===== src/rtl/ov7670_cam_emu.sv =====
// OV7670 pixel-bus emulator: drives pclk/vsync/href/d like the sensor so the
// capture path can be brought up without a camera.
//
// state    | meaning
// ---------+----------------------------------------------------------
// S_IDLE   | pclk parked low, all bus outputs low, waiting for enable
// S_VSYNC  | vsync high for c_vsync_lines line periods
// S_VBACK  | blank line periods after vsync
// S_ACTIVE | c_img_rows lines, href high for the first 2*c_img_cols pclks
// S_VFRONT | blank line periods; frame ends when this state is left
module ov7670_cam_emu #(
  parameter int c_img_cols     = 320,
  parameter int c_img_rows     = 240,
  parameter int c_pclk_half    = 2,
  parameter int c_hblank       = 16,
  parameter int c_vsync_lines  = 3,
  parameter int c_vback_lines  = 17,
  parameter int c_vfront_lines = 10
) (
  input  logic       clk,
  input  logic       rst,
  input  logic       enable,
  input  logic       rgbmode,
  output logic       pclk,
  output logic       vsync,
  output logic       href,
  output logic [7:0] d,
  output logic [7:0] frame_cnt,
  output logic       frame_done
);

  localparam int c_line_len = 2 * c_img_cols + c_hblank;
  localparam int c_div_w    = (c_pclk_half > 1) ? $clog2(c_pclk_half) : 1;
  localparam int c_cnt_w    = 16;
  localparam logic [c_div_w-1:0] c_div_reload = c_div_w'(c_pclk_half - 1);

  typedef enum logic [2:0] {
    S_IDLE, S_VSYNC, S_VBACK, S_ACTIVE, S_VFRONT
  } state_t;

  state_t               r_state, w_state_nxt;
  logic [c_div_w-1:0]   r_div;
  logic [c_cnt_w-1:0]   r_pos, w_pos_nxt;
  logic [c_cnt_w-1:0]   r_line, w_line_nxt;
  logic [c_cnt_w-1:0]   w_lines_in_state;
  logic [7:0]           r_fcnt, w_fcnt_nxt;
  logic                 r_rgb, w_rgb_nxt;
  logic                 r_pclk, r_vsync, r_href, r_done;
  logic [7:0]           r_d;
  logic                 w_fall, w_start, w_done_nxt;
  logic                 w_vsync_nxt, w_href_nxt;
  logic [7:0]           w_d_nxt, w_col, w_row, w_byte;

  // Everything on the bus moves only on the clk edge where pclk falls, so
  // the receiver always sees stable data at its rising-edge sample point.
  assign w_start = (r_state == S_IDLE) && enable;
  assign w_fall  = (r_state != S_IDLE) && r_pclk && (r_div == '0);

  // Number of line periods spent in the current state.
  always_comb begin
    w_lines_in_state = c_cnt_w'(1);
    case (r_state)
      S_VSYNC:  w_lines_in_state = c_cnt_w'(c_vsync_lines);
      S_VBACK:  w_lines_in_state = c_cnt_w'(c_vback_lines);
      S_ACTIVE: w_lines_in_state = c_cnt_w'(c_img_rows);
      S_VFRONT: w_lines_in_state = c_cnt_w'(c_vfront_lines);
      default:  w_lines_in_state = c_cnt_w'(1);
    endcase
  end

  // Next-state, position counters, frame counter and rgbmode latch.
  always_comb begin
    w_state_nxt = r_state;
    w_pos_nxt   = r_pos;
    w_line_nxt  = r_line;
    w_fcnt_nxt  = r_fcnt;
    w_rgb_nxt   = r_rgb;
    w_done_nxt  = 1'b0;
    if (w_start) begin
      w_state_nxt = S_VSYNC;
      w_pos_nxt   = '0;
      w_line_nxt  = '0;
      w_rgb_nxt   = rgbmode;
    end else if (w_fall) begin
      if (r_pos != c_cnt_w'(c_line_len - 1)) begin
        w_pos_nxt = r_pos + c_cnt_w'(1);
      end else begin
        w_pos_nxt = '0;
        if (r_line != w_lines_in_state - c_cnt_w'(1)) begin
          w_line_nxt = r_line + c_cnt_w'(1);
        end else begin
          w_line_nxt = '0;
          case (r_state)
            S_VSYNC:  w_state_nxt = S_VBACK;
            S_VBACK:  w_state_nxt = S_ACTIVE;
            S_ACTIVE: w_state_nxt = S_VFRONT;
            S_VFRONT: begin
              // enable is only looked at here, so a frame is never cut short
              w_done_nxt = 1'b1;
              w_fcnt_nxt = r_fcnt + 8'd1;
              if (enable) begin
                w_state_nxt = S_VSYNC;
                w_rgb_nxt   = rgbmode;
              end else begin
                w_state_nxt = S_IDLE;
              end
            end
            default:  w_state_nxt = S_IDLE;
          endcase
        end
      end
    end
  end

  // Bus values for the pclk period that starts at this fall.
  always_comb begin
    w_col       = w_pos_nxt[8:1];
    w_row       = w_line_nxt[7:0];
    w_vsync_nxt = (w_state_nxt == S_VSYNC);
    w_href_nxt  = (w_state_nxt == S_ACTIVE) &&
                  (w_pos_nxt < c_cnt_w'(2 * c_img_cols));
    if (w_rgb_nxt) begin
      w_byte = w_pos_nxt[0] ? {w_row[4:2], w_fcnt_nxt[4:0]}
                            : {w_col[7:3], w_row[7:5]};
    end else begin
      w_byte = w_pos_nxt[0] ? w_col : 8'h80;
    end
    w_d_nxt = w_href_nxt ? w_byte : 8'h00;
  end

  // FSM state and counters.
  always_ff @(posedge clk or negedge rst) begin
    if (!rst) begin
      r_state <= S_IDLE;
      r_pos   <= '0;
      r_line  <= '0;
      r_fcnt  <= '0;
      r_rgb   <= 1'b0;
      r_done  <= 1'b0;
    end else begin
      r_state <= w_state_nxt;
      r_pos   <= w_pos_nxt;
      r_line  <= w_line_nxt;
      r_fcnt  <= w_fcnt_nxt;
      r_rgb   <= w_rgb_nxt;
      r_done  <= w_done_nxt;
    end
  end

  // pclk divider: down-counter reloads and toggles pclk on terminal count.
  always_ff @(posedge clk or negedge rst) begin
    if (!rst) begin
      r_div  <= '0;
      r_pclk <= 1'b0;
    end else if (w_start) begin
      r_div  <= c_div_reload;
      r_pclk <= 1'b0;
    end else if (r_state != S_IDLE) begin
      if (w_state_nxt == S_IDLE) begin
        r_div  <= '0;
        r_pclk <= 1'b0;
      end else if (r_div == '0) begin
        r_div  <= c_div_reload;
        r_pclk <= ~r_pclk;
      end else begin
        r_div  <= r_div - c_div_w'(1);
      end
    end
  end

  // Registered bus outputs, updated at frame start and on pclk falls.
  always_ff @(posedge clk or negedge rst) begin
    if (!rst) begin
      r_vsync <= 1'b0;
      r_href  <= 1'b0;
      r_d     <= 8'h00;
    end else if (w_start || w_fall) begin
      r_vsync <= w_vsync_nxt;
      r_href  <= w_href_nxt;
      r_d     <= w_d_nxt;
    end
  end

  assign pclk       = r_pclk;
  assign vsync      = r_vsync;
  assign href       = r_href;
  assign d          = r_d;
  assign frame_cnt  = r_fcnt;
  assign frame_done = r_done;

endmodule


===== config.mk =====
export PLATFORM = ihp-sg13g2
export DESIGN_NAME = ov7670_cam_emu
export DESIGN_NICKNAME = d
export VERILOG_FILES = /design/src/rtl/ov7670_cam_emu.sv
export SDC_FILE = /design/constraint.sdc
export NUM_CORES = 1
export LEC_CHECK = 0
export BUFFER_PORTS_ARGS = -buffer_cell sg13g2_buf_2
export CAP_MARGIN = 30
export CORE_MARGIN = 20
export CORE_UTILIZATION = 30
export CTS_CLUSTER_SIZE = 5
export DETAILED_ROUTE_END_ITERATION = 7
export PLACE_DENSITY = 0.56
export SETUP_SLACK_MARGIN = 0.1
export SYNTH_ARGS = -nofsm -noshare
export SYNTH_HDL_FRONTEND = slang
export SYNTH_SLANG_ARGS = --single-unit

===== constraint.sdc =====
create_clock -name clk -period 4.7 [get_ports clk]
set_input_delay 0.705 -clock clk [delete_from_list [all_inputs] [get_ports clk]]
set_output_delay 0.705 -clock clk [all_outputs]
set_load 0.005 [all_outputs]

# ---- Word-level counts from Yosys, hierarchy flattened
# Cells that the tools add are included.
# W data, S select, Z words.
dict set report totals {
  register_bits 57
  input_bits 4
  output_inout_bits 20
}
dict set report op_classes {
  n_lt_le_gt_ge 1
  n_addsub 5
  n_eq_ne 10
  muxes 42
  n_reduce_logical 13
  bitwise_logic 5
}
# op count
set op_table {}
lappend op_table {{$mux W16} 7}
lappend op_table {{$add A16 B1 Y16 const B} 2}
lappend op_table {{$mux W8} 4}
lappend op_table {{$pmux W8 S4} 1}
lappend op_table {{$mux W5} 5}
lappend op_table {{$mux W1} 20}
lappend op_table {{$lt A16 B10 Y1 const B} 1}
lappend op_table {{$ne A16 B10 Y1 const B} 1}
lappend op_table {{$ne A16 B16 Y1} 1}
lappend op_table {{$sub A16 B1 Y16 const B} 1}
lappend op_table {{$mux W3} 4}
lappend op_table {{$pmux W3 S4} 1}
lappend op_table {{$eq A3 B2 Y1 const B} 3}
lappend op_table {{$add A8 B1 Y8 const B} 1}
lappend op_table {{$eq A3 B1 Y1 const B} 2}
lappend op_table {{$logic_not A3 Y1} 2}
lappend op_table {{$not A1 Y1} 5}
lappend op_table {{$reduce_and A5 Y1} 1}
lappend op_table {{$logic_and A1 B1 Y1} 4}
lappend op_table {{$reduce_and A2 Y1} 2}
lappend op_table {{$reduce_bool A2 Y1} 2}
lappend op_table {{$eq A3 B3 Y1 const B} 1}
lappend op_table {{$ne A3 B1 Y1 const B} 1}
lappend op_table {{$reduce_bool A3 Y1} 1}
lappend op_table {{other kinds (3)} 3}

# ---- Longest topological paths before layout
# Gate-level depths: netlist of the first run.
dict set report depth {
  ltp_word 12
  ltp_mapped 11
}

# ---- Least setup slack after synthesis of the first run
# Ideal clock, no wire load.
dict set report synth_timing {
  kind {input to register}
  from {input port enable}
  to {register r_d[7] (netlist: d[7])}
  t_arrival_ns 1.590
  path_buffers 1
  slack_ns 2.983
  t_required_ns 4.573
  cell_stages 9
  cell_sequence {nand2_1 > nor2_1 > nand3_1 > mux2_1 > and2_1 > buf_8 > inv_4 > mux2_1 > o21ai_1}
}
dict set report synth_between {
  elab_cells_between_ends 23
}
# item line
set synth_lines {}
lappend synth_lines {{from (decl)} 22} ;# input logic enable,
lappend synth_lines {{$mux W1} 101} ;# if (enable) begin
lappend synth_lines {{$mux W1} 93} ;# case (r_state)
lappend synth_lines {{$mux W1} 89} ;# if (r_line != w_lines_in_state - c_cnt_w'(1)) begin
lappend synth_lines {{$mux W1} 85} ;# if (r_pos != c_cnt_w'(c_line_len - 1)) begin
lappend synth_lines {{$mux W1} 84} ;# end else if (w_fall) begin
lappend synth_lines {{$mux W1 (*)} 79} ;# if (w_start) begin
lappend synth_lines {{via w_rgb_nxt} 47} ;# logic r_rgb, w_rgb_nxt;
lappend synth_lines {{$mux W8 (*)} 122} ;# if (w_rgb_nxt) begin
lappend synth_lines {{$mux W8 (*)} 128} ;# w_d_nxt = w_href_nxt ? w_byte : 8'h00;
lappend synth_lines {{to (signal assigned)} 180} ;# r_d <= w_d_nxt;
lappend synth_lines {{to (decl)} 49} ;# logic [7:0] r_d;
# The timed path passes the listed nets; every way through them passes the cells marked *.
# A chain may end at the register's enable or synchronous reset.

# ---- Final worst setup path of the first run
dict set report layout_timing {
  from {register r_state[2]}
  to {register r_d[2] (netlist: d[2])}
}
dict set report layout_between {
  elab_chain_cells 11
  elab_cells_between_ends 41
}
# item line
set layout_lines {}
lappend layout_lines {{from (decl)} 41} ;# state_t r_state, w_state_nxt;
lappend layout_lines {{from (signal assigned)} 141} ;# r_state <= w_state_nxt;
lappend layout_lines {{$eq A3 B3 Y1 (tied with other cells)} {62, 93}}
lappend layout_lines {{$pmux W8 S4} 62} ;# case (r_state)
lappend layout_lines {{$sub A16 B1 Y16} 89}
lappend layout_lines {{$ne A16 B16 Y1} 89}
lappend layout_lines {{$mux W3 (tied with other cells)} 89}
lappend layout_lines {{$mux W3 (tied with other cells)} 85}
lappend layout_lines {{$mux W3 (tied with other cells)} 84}
lappend layout_lines {{$mux W3 (tied with other cells)} 79}
lappend layout_lines {{$eq A3 B2 Y1 / $mux W8 (equally long branches)} {120, 123}}
lappend layout_lines {{$logic_and A1 B1 Y1 / $mux W8 (equally long branches)} {120, 122}}
lappend layout_lines {{$mux W8} 128}
# Several ways; a longest one is shown, not always the timed one. The select of a mux whose other input is x is not followed.

==> metrics.md, run 1 <==
| Metric | Value |
|---|---|
| Port Buffers | 23 |
| Routability Congestion | 0.4842 |
| DR WL Metal3 | 5328 um |
| Antenna viol nets, final | 0 |
| H-tree depth | 4 |
| Top sig layer | Metal4 |
| Clk slew on worst S/H paths | 0.03 ns |
| Crit Path Category | flip-flop to flip-flop |
| Non-Filler Instances | 411 |
| Clk sinks | 57 |
| Worst path max stage delay | 0.25 ns |
| Fin Setup TNS | 0 ns |
| Max frequency | 449.0 MHz |
| Top Ports | 24 |
| Die Wd | 180.6 um |
| Wire per inst | 27.88 um |
| Vias in the first global route | 2,887 |
| Worst-Margin Slew | 0.4729 ns |
| Die height | 180.6 um |
| Core area | 19,070 um2 |
| Post-CTS setup buffers | 0 |
| Syn Std Cell Area | 5928 um2 |
| Status | complete, but fails checks |
| Worst Path Max Fanout | 8 |
| Nature of the critical path startpoint | flip-flop |
| Max Slew Vio Count | 0 |
| Vias | 2,784 |
| Post-CTS Hold Buffers | 0 |
| Pwr Density | 193.2 nW/um2 |
| Mapped Avg Cell Area | 16.70 um2 |
| Cell Rows | 36 |
| Worst Path Arrival | 2.40 ns |
| Worst-skew pair later-pin latency | 0.30 ns |
| GRT Resource Usage Total | 0.04961 |
| N_taps | 0 |
| Die area | 32,600 um2 |
| Post-Syn Instances | 355 |
| Final Cycle Share | 0.4738 |
| Share of cells above drive strength 1 | 0.1168 |
| Register bit total from synthesis | 57 |
| Max-fanout violation count | 1 |
| Max Root-Sink Buffers | 2 |
| Yosys warnings | 1 |
| Crit path top cell by count | buf_1 |
| Metal4 WL | 426 um |
| 1st-pass router iterations | 4 |
| Max VDD drop | 4966 uV |
| Final instance area | 6915 um2 |
| Largest net degree at the start of global routing | 17 |
| Via density | 6.774 |
| CTS tree | built |
| Grt total ovfl | 0 |
| Unrepaired setup endpoints after global routing | false |
| CP endpoint kind | flip-flop |
| Drt drc | 0 |
| Initial antenna violation count | 0 |
| CTS Buf Count | 17 |
| Root Buffer | buf_8 |
| Metal2 wire length | 5702 um |
| Detailed Route Iter0 Violations | 142 |
| Total Wirelength | 11,460 um |
| Gates resized, CTS repair | 0 |
| Detail Placement HPWL | 8858 um |
| Worst EP required | 4.87 ns |
| Inst Count DP | 387 |
| DP Area | 6127 um2 |
| Fin nets | 410 |
| Final Skew | 0.01189 ns |
| Slowest-stage cell, CP | dfrbpq_1 |
| Cell variety after synth | 34 |
| Setup-failing EPs final | 0 |
| Number of inserted diodes | 0 |
| Failing checks | fanout limit |
| Worst-path cell chain | buf_1 > or3_1 > nand3b_1 > nor3_2 > buf_1 > and2_1 > buf_1 > nand3_1 > a21oi_2 > nand4_1 > nand3_1 |
| Sequential share of the synthesized area | 0.4711 |
| Syn_nets | 359 |
| Area grow syn2layout | 16.65% |
| Slew HR | 0.8114 |
| Crit path time final | 2.227 ns |
| Leak | 802.9 nW |
| Number of max-cap violations | 0 |
| First-pass GRT wire length | 18,630 um |
| Final Hold Fails | 0 |
| Starting Density | 0.3108 |
| Worst hold path class | flip-flop to flip-flop |
## metal layers
layer,vias to the layer above,global-route usage
Metal5,-,0
Metal4,0,0
Metal3,52,0.08225
Metal2,1307,0.1204
Metal1,1425,-
## layout by cell type, fill, tap and decap left out, drive strengths merged
cell / n
nor3: 11
or3: 3
nand3: 28
and4: 9
nor2b: 4
inv: 22
or4: 1
xor2: 11
nor4: 7
o21ai: 20
nand4: 17
a21oi: 11
nand2b: 6
a21o: 11
nand2: 37
dfrbpq: 57
a22oi: 2
or2: 5
buf: 61
nor2: 27
a221oi: 11
and3: 3
and2: 16
nand3b: 2
mux2: 13
xnor2: 16
## sequential cells by signal, indices dropped and copies added, names as in the netlist
name,count
r_line,16
r_pos,16
d,8
frame_cnt,8
r_state,3
frame_done,1
href,1
pclk,1
r_div,1
r_rgb,1
vsync,1
## path summary, 6_finish.rpt
path / startpoint / cells after the start / endpoint / slack [ns]
worst min-delay path: frame_cnt[7] / 1 / frame_cnt[7] / 0.28
worst min register to register: frame_cnt[7] / 1 / frame_cnt[7] / 0.28
min in group asynchronous: rst / 1 / r_pos[7] / 0.63
worst max-delay path: r_state[2] / 11 / d[2] / 2.47
worst max register to register: r_state[2] / 11 / d[2] / 2.47
max in group asynchronous: rst / 4 / d[1] / 3.27
## worst max-delay path, delay by kind of cell, from the launching register on
kind	cells	cell delay, ns
AND/OR/NAND/NOR	7	1.10
buffers and inverters	3	0.55
flip-flops	1	0.25
AO/OA/AOI/OAI	1	0.20
## cell usage after synthesis
library cell	number	area, um2
buf_8	4	94.35
inv_1	14	76.20
a21oi_1	10	90.72
or2_1	5	45.36
a21o_1	11	139.7
nor2b_1	4	36.29
or3_1	3	38.10
xor2_1	11	159.7
a22oi_1	2	21.70
nor2_1	26	188.7
nor3_1	7	63.50
xnor2_1	16	232.2
mux2_1	13	235.9
and2_1	16	145.2
and3_1	3	38.10
nand4_1	17	185.1
nor3_2	4	65.32
buf_1	6	43.55
nor2_2	1	10.89
buf_2	1	9.072
nand2b_1	6	54.43
nand2_1	37	268.5
buf_4	1	14.52
inv_4	1	10.89
nand3b_1	2	25.40
nor4_2	1	21.77
nand3_1	28	254.0
dfrbpq_1	57	2792
o21ai_1	20	181.4
a221oi_1	11	159.7
and4_1	9	130.6
a21oi_2	1	14.52
or4_1	1	14.52
nor4_1	6	65.32
## area by class of cell
type / count / area, um2
clock buffer: 17 / 749.3
clock inverter: 7 / 38.10
fill: 1214 / 12160
inverter: 15 / 87.09
multi-input combinational: 271 / 2887
sequential: 57 / 2792
timing repair buffer: 44 / 361.1
## metrics by stage
stage          hold WS [ns]   power, W  utilization  setup slack [ns]
6_report             0.2764   0.001336       0.3625             2.473
5_1_grt              0.2920   0.001365       0.3625             2.244
4_1_cts              0.2824   0.001348       0.3625             2.521
3_5_place_dp         0.2745  0.0006401       0.3213             2.438
3_3_place_gp         0.2689  0.0006401       0.3213             2.384
2_1_floorplan        0.2681  0.0006315            -             2.983
## logic make-up (layout without fill, tap and decap cells)
kind of cell / after synthesis / after routing / share of synthesized area
AND/OR/NAND/NOR: 176 / 176 / 0.2785
flip-flops: 57 / 57 / 0.4711
multiplexers: 13 / 13 / 0.03979
XOR/XNOR: 27 / 27 / 0.06612
AO/OA/AOI/OAI: 55 / 55 / 0.1025
buffers and inverters: 27 / 83 / 0.04194
## power by group
part           internal [W]  switching [W]
Sequential         0.000626              0
Combinational    0.00000195     0.00000739
Clock              0.000512       0.000188
Total               0.00114       0.000195
No activity file was read; power rests on OpenSTA's default activity.
==> inputs of run 2 (changes only) <==
==> constraint.sdc (replaced) <==
create_clock -name clk -period 2.25 [get_ports clk]
set_input_delay 0.3375 -clock clk [delete_from_list [all_inputs] [get_ports clk]]
set_output_delay 0.3375 -clock clk [all_outputs]
set_load 0.005 [all_outputs]
==> run 2 against run 1 <==
- the flow still finishes with violations (fanout limit)
- via count shrank 0.65%
- clock-buffer cell count is the same
- hold slack lost 0.027 ns
- register-to-register slack lost 2.2 ns
- critical endpoint is now d[7]
- final cell count grew 1.7%
- maximum frequency grew 14%
- cell area grew 0.76%
- core utilization grew 0.28 points
- clock power grew 110%
- die area is the same
==> metrics.md, run 2 (synthesis results as in run 1) <==
| Metric | Value |
|---|---|
| Fin Setup TNS | 0 ns |
| Slowest-stage cell, CP | dfrbpq_1 |
| Max VDD drop | 4907 uV |
| Wire per inst | 27.67 um |
| Largest net degree at the start of global routing | 17 |
| 1st-pass router iterations | 4 |
| Largest registers | r_line: 16 flops, r_pos: 16 flops |
| N_taps | 0 |
| Max Root-Sink Buffers | 2 |
| Worst-Margin Slew | 0.4628 ns |
| Status | complete, but fails checks |
| Clk slew on worst S/H paths | 0.03 ns |
| Top Ports | 24 |
| Nature of the critical path startpoint | flip-flop |
| Final worst setup slack | 0.2927 ns |
| Final Hold Slack | 0.2498 ns |
| GRT Resource Usage Total | 0.04988 |
| Die area | 32,600 um2 |
| CTS tree | built |
| Detail Placement HPWL | 8935 um |
| Power after layout | 0.002792 W |
| Switching fraction of total power | 0.1469 |
| Routability Congestion | 0.4841 |
| Share of cells above drive strength 1 | 0.1172 |
| Drt drc | 0 |
| Fin nets | 417 |
| Slew HR | 0.8154 |
| Final Skew | 0.007423 ns |
| Vias | 2,766 |
| Crit Path Category | flip-flop to flip-flop |
| Setup-failing EPs final | 0 |
| Worst path max stage delay | 0.26 ns |
| Number of inserted diodes | 0 |
| Worst-path cell chain | buf_1 > or3_1 > nand3b_1 > nor3_2 > buf_1 > nand3_1 > a221oi_1 > a21oi_1 > mux2_1 > o21ai_1 |
| Register area | 2792 um2 |
| Port Buffers | 23 |
| Cell Rows | 36 |
| Die height | 180.6 um |
| # fillers | 1,223 |
| Max-fanout violation count | 1 |
| DP Area | 6178 um2 |
| Crit path time final | 1.957 ns |
| Final instance area | 6967 um2 |
| Leak | 797.8 nW |
| CTS Buf Count | 17 |
| CP endpoint kind | flip-flop |
| Gates resized, CTS repair | 0 |
| Pwr Density | 400.8 nW/um2 |
| Max Slew Vio Count | 0 |
| Net switching power | 0.0004101 W |
| Failing checks | fanout limit |
| DP Worst Slack | 0.2897 ns |
| Post-CTS setup buffers | 0 |
| Worst Path Arrival | 2.12 ns |
| Worst EP required | 2.41 ns |
| Most common cell after layout, fill and taps aside | dfrbpq_1 |
| Max frequency | 510.9 MHz |
| Initial antenna violation count | 0 |
| Commonest cells after routing, fill and taps aside | 57 x dfrbpq_1, 37 x nand2_1, 28 x nand3_1, 28 x buf_1, 26 x nor2_1 |
| Grt total ovfl | 0 |
| Internal power | 0.002382 W |
| Final Hold Fails | 0 |
| Detailed Route Iter0 Violations | 129 |
| Clock network power share | 0.525 |
| Vias in the first global route | 2,852 |
| Antenna viol nets, final | 0 |
| Via density | 6.617 |
| Root Buffer | buf_8 |
| Worst-skew pair later-pin latency | 0.29 ns |
| Final Cycle Share | 0.8699 |
| Area of the multi-input gates | 2889 um2 |
| Worst hold path class | input port to async pin |
| Starting Density | 0.3108 |
| Die Wd | 180.6 um |
| Unrepaired setup endpoints after global routing | false |
| Total Wirelength | 11,570 um |
| Post-CTS Hold Buffers | 0 |
| Clk sinks | 57 |
| Crit path top cell by count | buf_1 |
| First-pass GRT wire length | 18,500 um |
| Core area | 19,070 um2 |
| Comb power frac | 0.007 |
| Reg power frac | 0.468 |
| Worst Path Max Fanout | 8 |
| Area grow syn2layout | 17.54% |
| Number of max-cap violations | 0 |
| H-tree depth | 4 |
run 2: changes by cell type in the layout (fill, tap and decap cells not counted):
cell	delta
and2_1	-1
and2_2	+1
buf_1	+7
run 2: metrics by stage:
step,utilization,cells
2_1_floorplan,-,355
3_3_place_gp,0.3239,394
3_5_place_dp,0.3239,394
4_1_cts,0.3652,418
5_1_grt,0.3653,418
6_report,0.3653,418
run 2: power by group through the flow:
stage | combinational [W] | clock, W | sequential, W
6_report | 0.0000201 | 0.00147 | 0.00131
5_1_grt | 0.0000225 | 0.00153 | 0.00131
4_1_cts | 0.0000208 | 0.00148 | 0.00131
3_5_place_dp | 0.0000206 | 0 | 0.00132
3_3_place_gp | 0.0000206 | 0 | 0.00132
2_1_floorplan | 0.00000111 | 0 | 0.00132
run 2: metal layers:
metal / wire (um) / up-vias / track usage
Metal1: - / 1443 / -
Metal5: 0 / - / 0
Metal4: 469 / 0 / 0.001097
Metal2: 5859 / 1267 / 0.1243
Metal3: 5238 / 56 / 0.07942
run 2: worst paths after layout:
path                              start           end  slack, ns  cells after the start
min in group clk           frame_cnt[7]  frame_cnt[7]       0.28                      1
hold / removal                      rst     r_pos[12]       0.25                      1
setup / recovery             r_state[0]          d[7]       0.29                     10
max in group asynchronous           rst    r_state[1]       1.44                      3
setup reg to reg             r_state[0]          d[7]       0.29                     10
hold reg to reg            frame_cnt[7]  frame_cnt[7]       0.28                      1
run 2: layout make-up:
class	instances	share of cell area
clock buffers	17	0.1076
clock inverters	7	0.005469
inverters	15	0.01250
multi-input cells	271	0.4146
flip-flops and latches	57	0.4008
repair buffers	51	0.05911
run 2: worst max-delay path, delay by kind of cell, from the launching register on:
family                 cells  cell delay, ns
DFF                        1            0.26
buffers and inverters      2            0.36
and+or+nand+nor            4            0.64
AOI/OAI and AO/OA          3            0.43
muxes                      1            0.13
==> inputs of run 3 (changes only) <==
--- a/config.mk
+++ b/config.mk
@@ -7,6 +7,7 @@
 export LEC_CHECK = 0
 export BUFFER_PORTS_ARGS = -buffer_cell sg13g2_buf_2
 export CAP_MARGIN = 30
+export CORE_ASPECT_RATIO = 0.7
 export CORE_MARGIN = 20
 export CORE_UTILIZATION = 30
 export CTS_CLUSTER_SIZE = 5
==> run 3 against run 2 <==
- the flow still finishes with violations (fanout limit)
- clock-buffer cell count unchanged
- core utilization up 0.53 points
- setup slack better by 0.0091 ns
- first-iteration DRC count down 15%
- die area up 0.55%
- cell area up 1.0%
- global-route usage up 0.33 points
- via count up 1.8%
- critical path depth unchanged
- largest power group unchanged
- highest routed layer unchanged
==> metrics.md, run 3 (synthesis results as in run 1) <==
| Metric | Value |
|---|---|
| Crit path time final | 1.948 ns |
| Fin Setup TNS | 0 ns |
| Antenna viol nets, final | 0 |
| Final Hold Fails | 0 |
| Inst Count DP | 398 |
| Total Wirelength | 12,190 um |
| Max-fanout violation count | 1 |
| Finished Core Util | 0.3706 |
| CTS Buf Count | 17 |
| Max Slew Vio Count | 0 |
| Worst Path Max Fanout | 8 |
| Largest registers | r_line: 16 flops, r_pos: 16 flops |
| Final Skew | 0.01334 ns |
| Cell Rows | 30 |
| Worst hold path class | input port to async pin |
| R2r setup slk | 0.30 ns |
| Clk sinks | 57 |
| Clk slew on worst S/H paths | 0.03 ns |
| Max Root-Sink Buffers | 2 |
| Number of max-cap violations | 0 |
| Slew HR | 0.8656 |
| Max frequency | 513.3 MHz |
| Worst EP required | 2.41 ns |
| Drt drc | 0 |
| Max VDD drop | 8476 uV |
| Metal4 WL | 163 um |
| CTS tree | built |
| Commonest cells after routing, fill and taps aside | 57 x dfrbpq_1, 38 x buf_1, 37 x nand2_1, 28 x nand3_1, 26 x nor2_1 |
| First-pass GRT wire length | 19,250 um |
| Worst-Margin Slew | 0.3371 ns |
| Grt total ovfl | 0 |
| Top Ports | 24 |
| Wire per inst | 28.48 um |
| Routability Congestion | 0.4886 |
| Port Buffers | 23 |
| Worst-skew pair later-pin latency | 0.30 ns |
| H-tree depth | 4 |
| Post-CTS Hold Buffers | 0 |
| Unrepaired setup endpoints after global routing | false |
| Root Buffer | buf_8 |
| 1st-pass router iterations | 4 |
| Pwr Density | 397.1 nW/um2 |
| Number of inserted diodes | 0 |
| Status | complete, but fails checks |
| Die Wd | 208.0 um |
| Area grow syn2layout | 18.76% |
| Via density | 6.579 |
| Core area | 19,000 um2 |
| Power after layout | 0.002796 W |
| Largest net degree at the start of global routing | 17 |
| Detail Placement HPWL | 9445 um |
| Share of cells above drive strength 1 | 0.1145 |
| Detailed Route Iter0 Violations | 110 |
| Final Cycle Share | 0.8659 |
| Initial antenna violation count | 0 |
| Failing checks | fanout limit |
| GRT Resource Usage Total | 0.05317 |
| Setup-failing EPs final | 0 |
| Vias in the first global route | 2,999 |
| Crit Path Category | flip-flop to flip-flop |
| Metal2 wire length | 5495 um |
| Leak | 790.6 nW |
| Worst Path Arrival | 2.11 ns |
| Vias | 2,816 |
| DR WL Metal3 | 6530 um |
| Fin nets | 427 |
| Most common cell after layout, fill and taps aside | dfrbpq_1 |
| CP endpoint kind | flip-flop |
| Starting Density | 0.3120 |
| Die area | 32,780 um2 |
| Nature of the critical path startpoint | flip-flop |
| Die height | 157.6 um |
| N_taps | 0 |
| Non-Filler Instances | 428 |
==> run 3: changes by cell type in the layout (fill, tap and decap cells not counted), sizes merged <==
cell	delta
buf	+10
==> run 3: stage by stage <==
step	area (um2)	hold slack, ns	setup WS [ns]
final	7040	0.2744	0.3018
after global routing	7040	0.2623	0.08739
after CTS	6995	0.2551	0.2815
after detailed placement	6207	0.2732	0.2994
after global placement	6207	0.2730	0.2910
after floorplan	5928	0.2681	0.6385
==> run 3: per-layer routing <==
layer   global-route usage  part of all wire  vias up
Metal5                   0                 0        -
Metal4                   0             0.013        0
Metal3              0.1030              0.54       40
Metal2              0.1097              0.45     1320
Metal1                   -                 -     1456
==> run 3: cell type report <==
cell class / instances / area, um2
clock buffer: 17 / 749.3
clock inverter: 7 / 38.10
fill: 1211 / 11960
inverter: 15 / 87.09
multi-input combinational: 271 / 2889
sequential: 57 / 2792
timing repair buffer: 61 / 484.4
==> run 3: final timing paths <==
| check | from | endpoint | cells past startpoint |
|---|---|---|---|
| hold reg to reg | frame_cnt[7] | frame_cnt[7] | 1 |
| setup reg to reg | r_state[0] | frame_cnt[5] | 10 |
| min in group clk | frame_cnt[7] | frame_cnt[7] | 1 |
| max in group asynchronous | rst | r_pos[11] | 3 |
| hold / removal | rst | r_line[10] | 1 |
| setup / recovery | r_state[0] | frame_cnt[5] | 10 |
==> run 3: critical path, stage by stage, from the launching register on <==
cell and delay, ns:
dfrbpq_1 0.23, buf_1 0.12, nor2_2 0.10, nand4_1 0.13, a221oi_1 0.22, o21ai_1 0.19
or2_1 0.25, nor4_2 0.25, buf_1 0.15, nand2_1 0.07, xnor2_1 0.10
==> run 3: repair_timing <==
action | in CTS | in global routing
gates resized for setup | 0 | 1
endpoints found under the setup margin | 0 | 8
setup buffers | 0 | 6
==> run 3: power by group <==
group          switching, W   total, W  internal, W
logic             0.0000161  0.0000207   0.00000458
clock network      0.000397    0.00147      0.00107
registers                 0    0.00131      0.00131
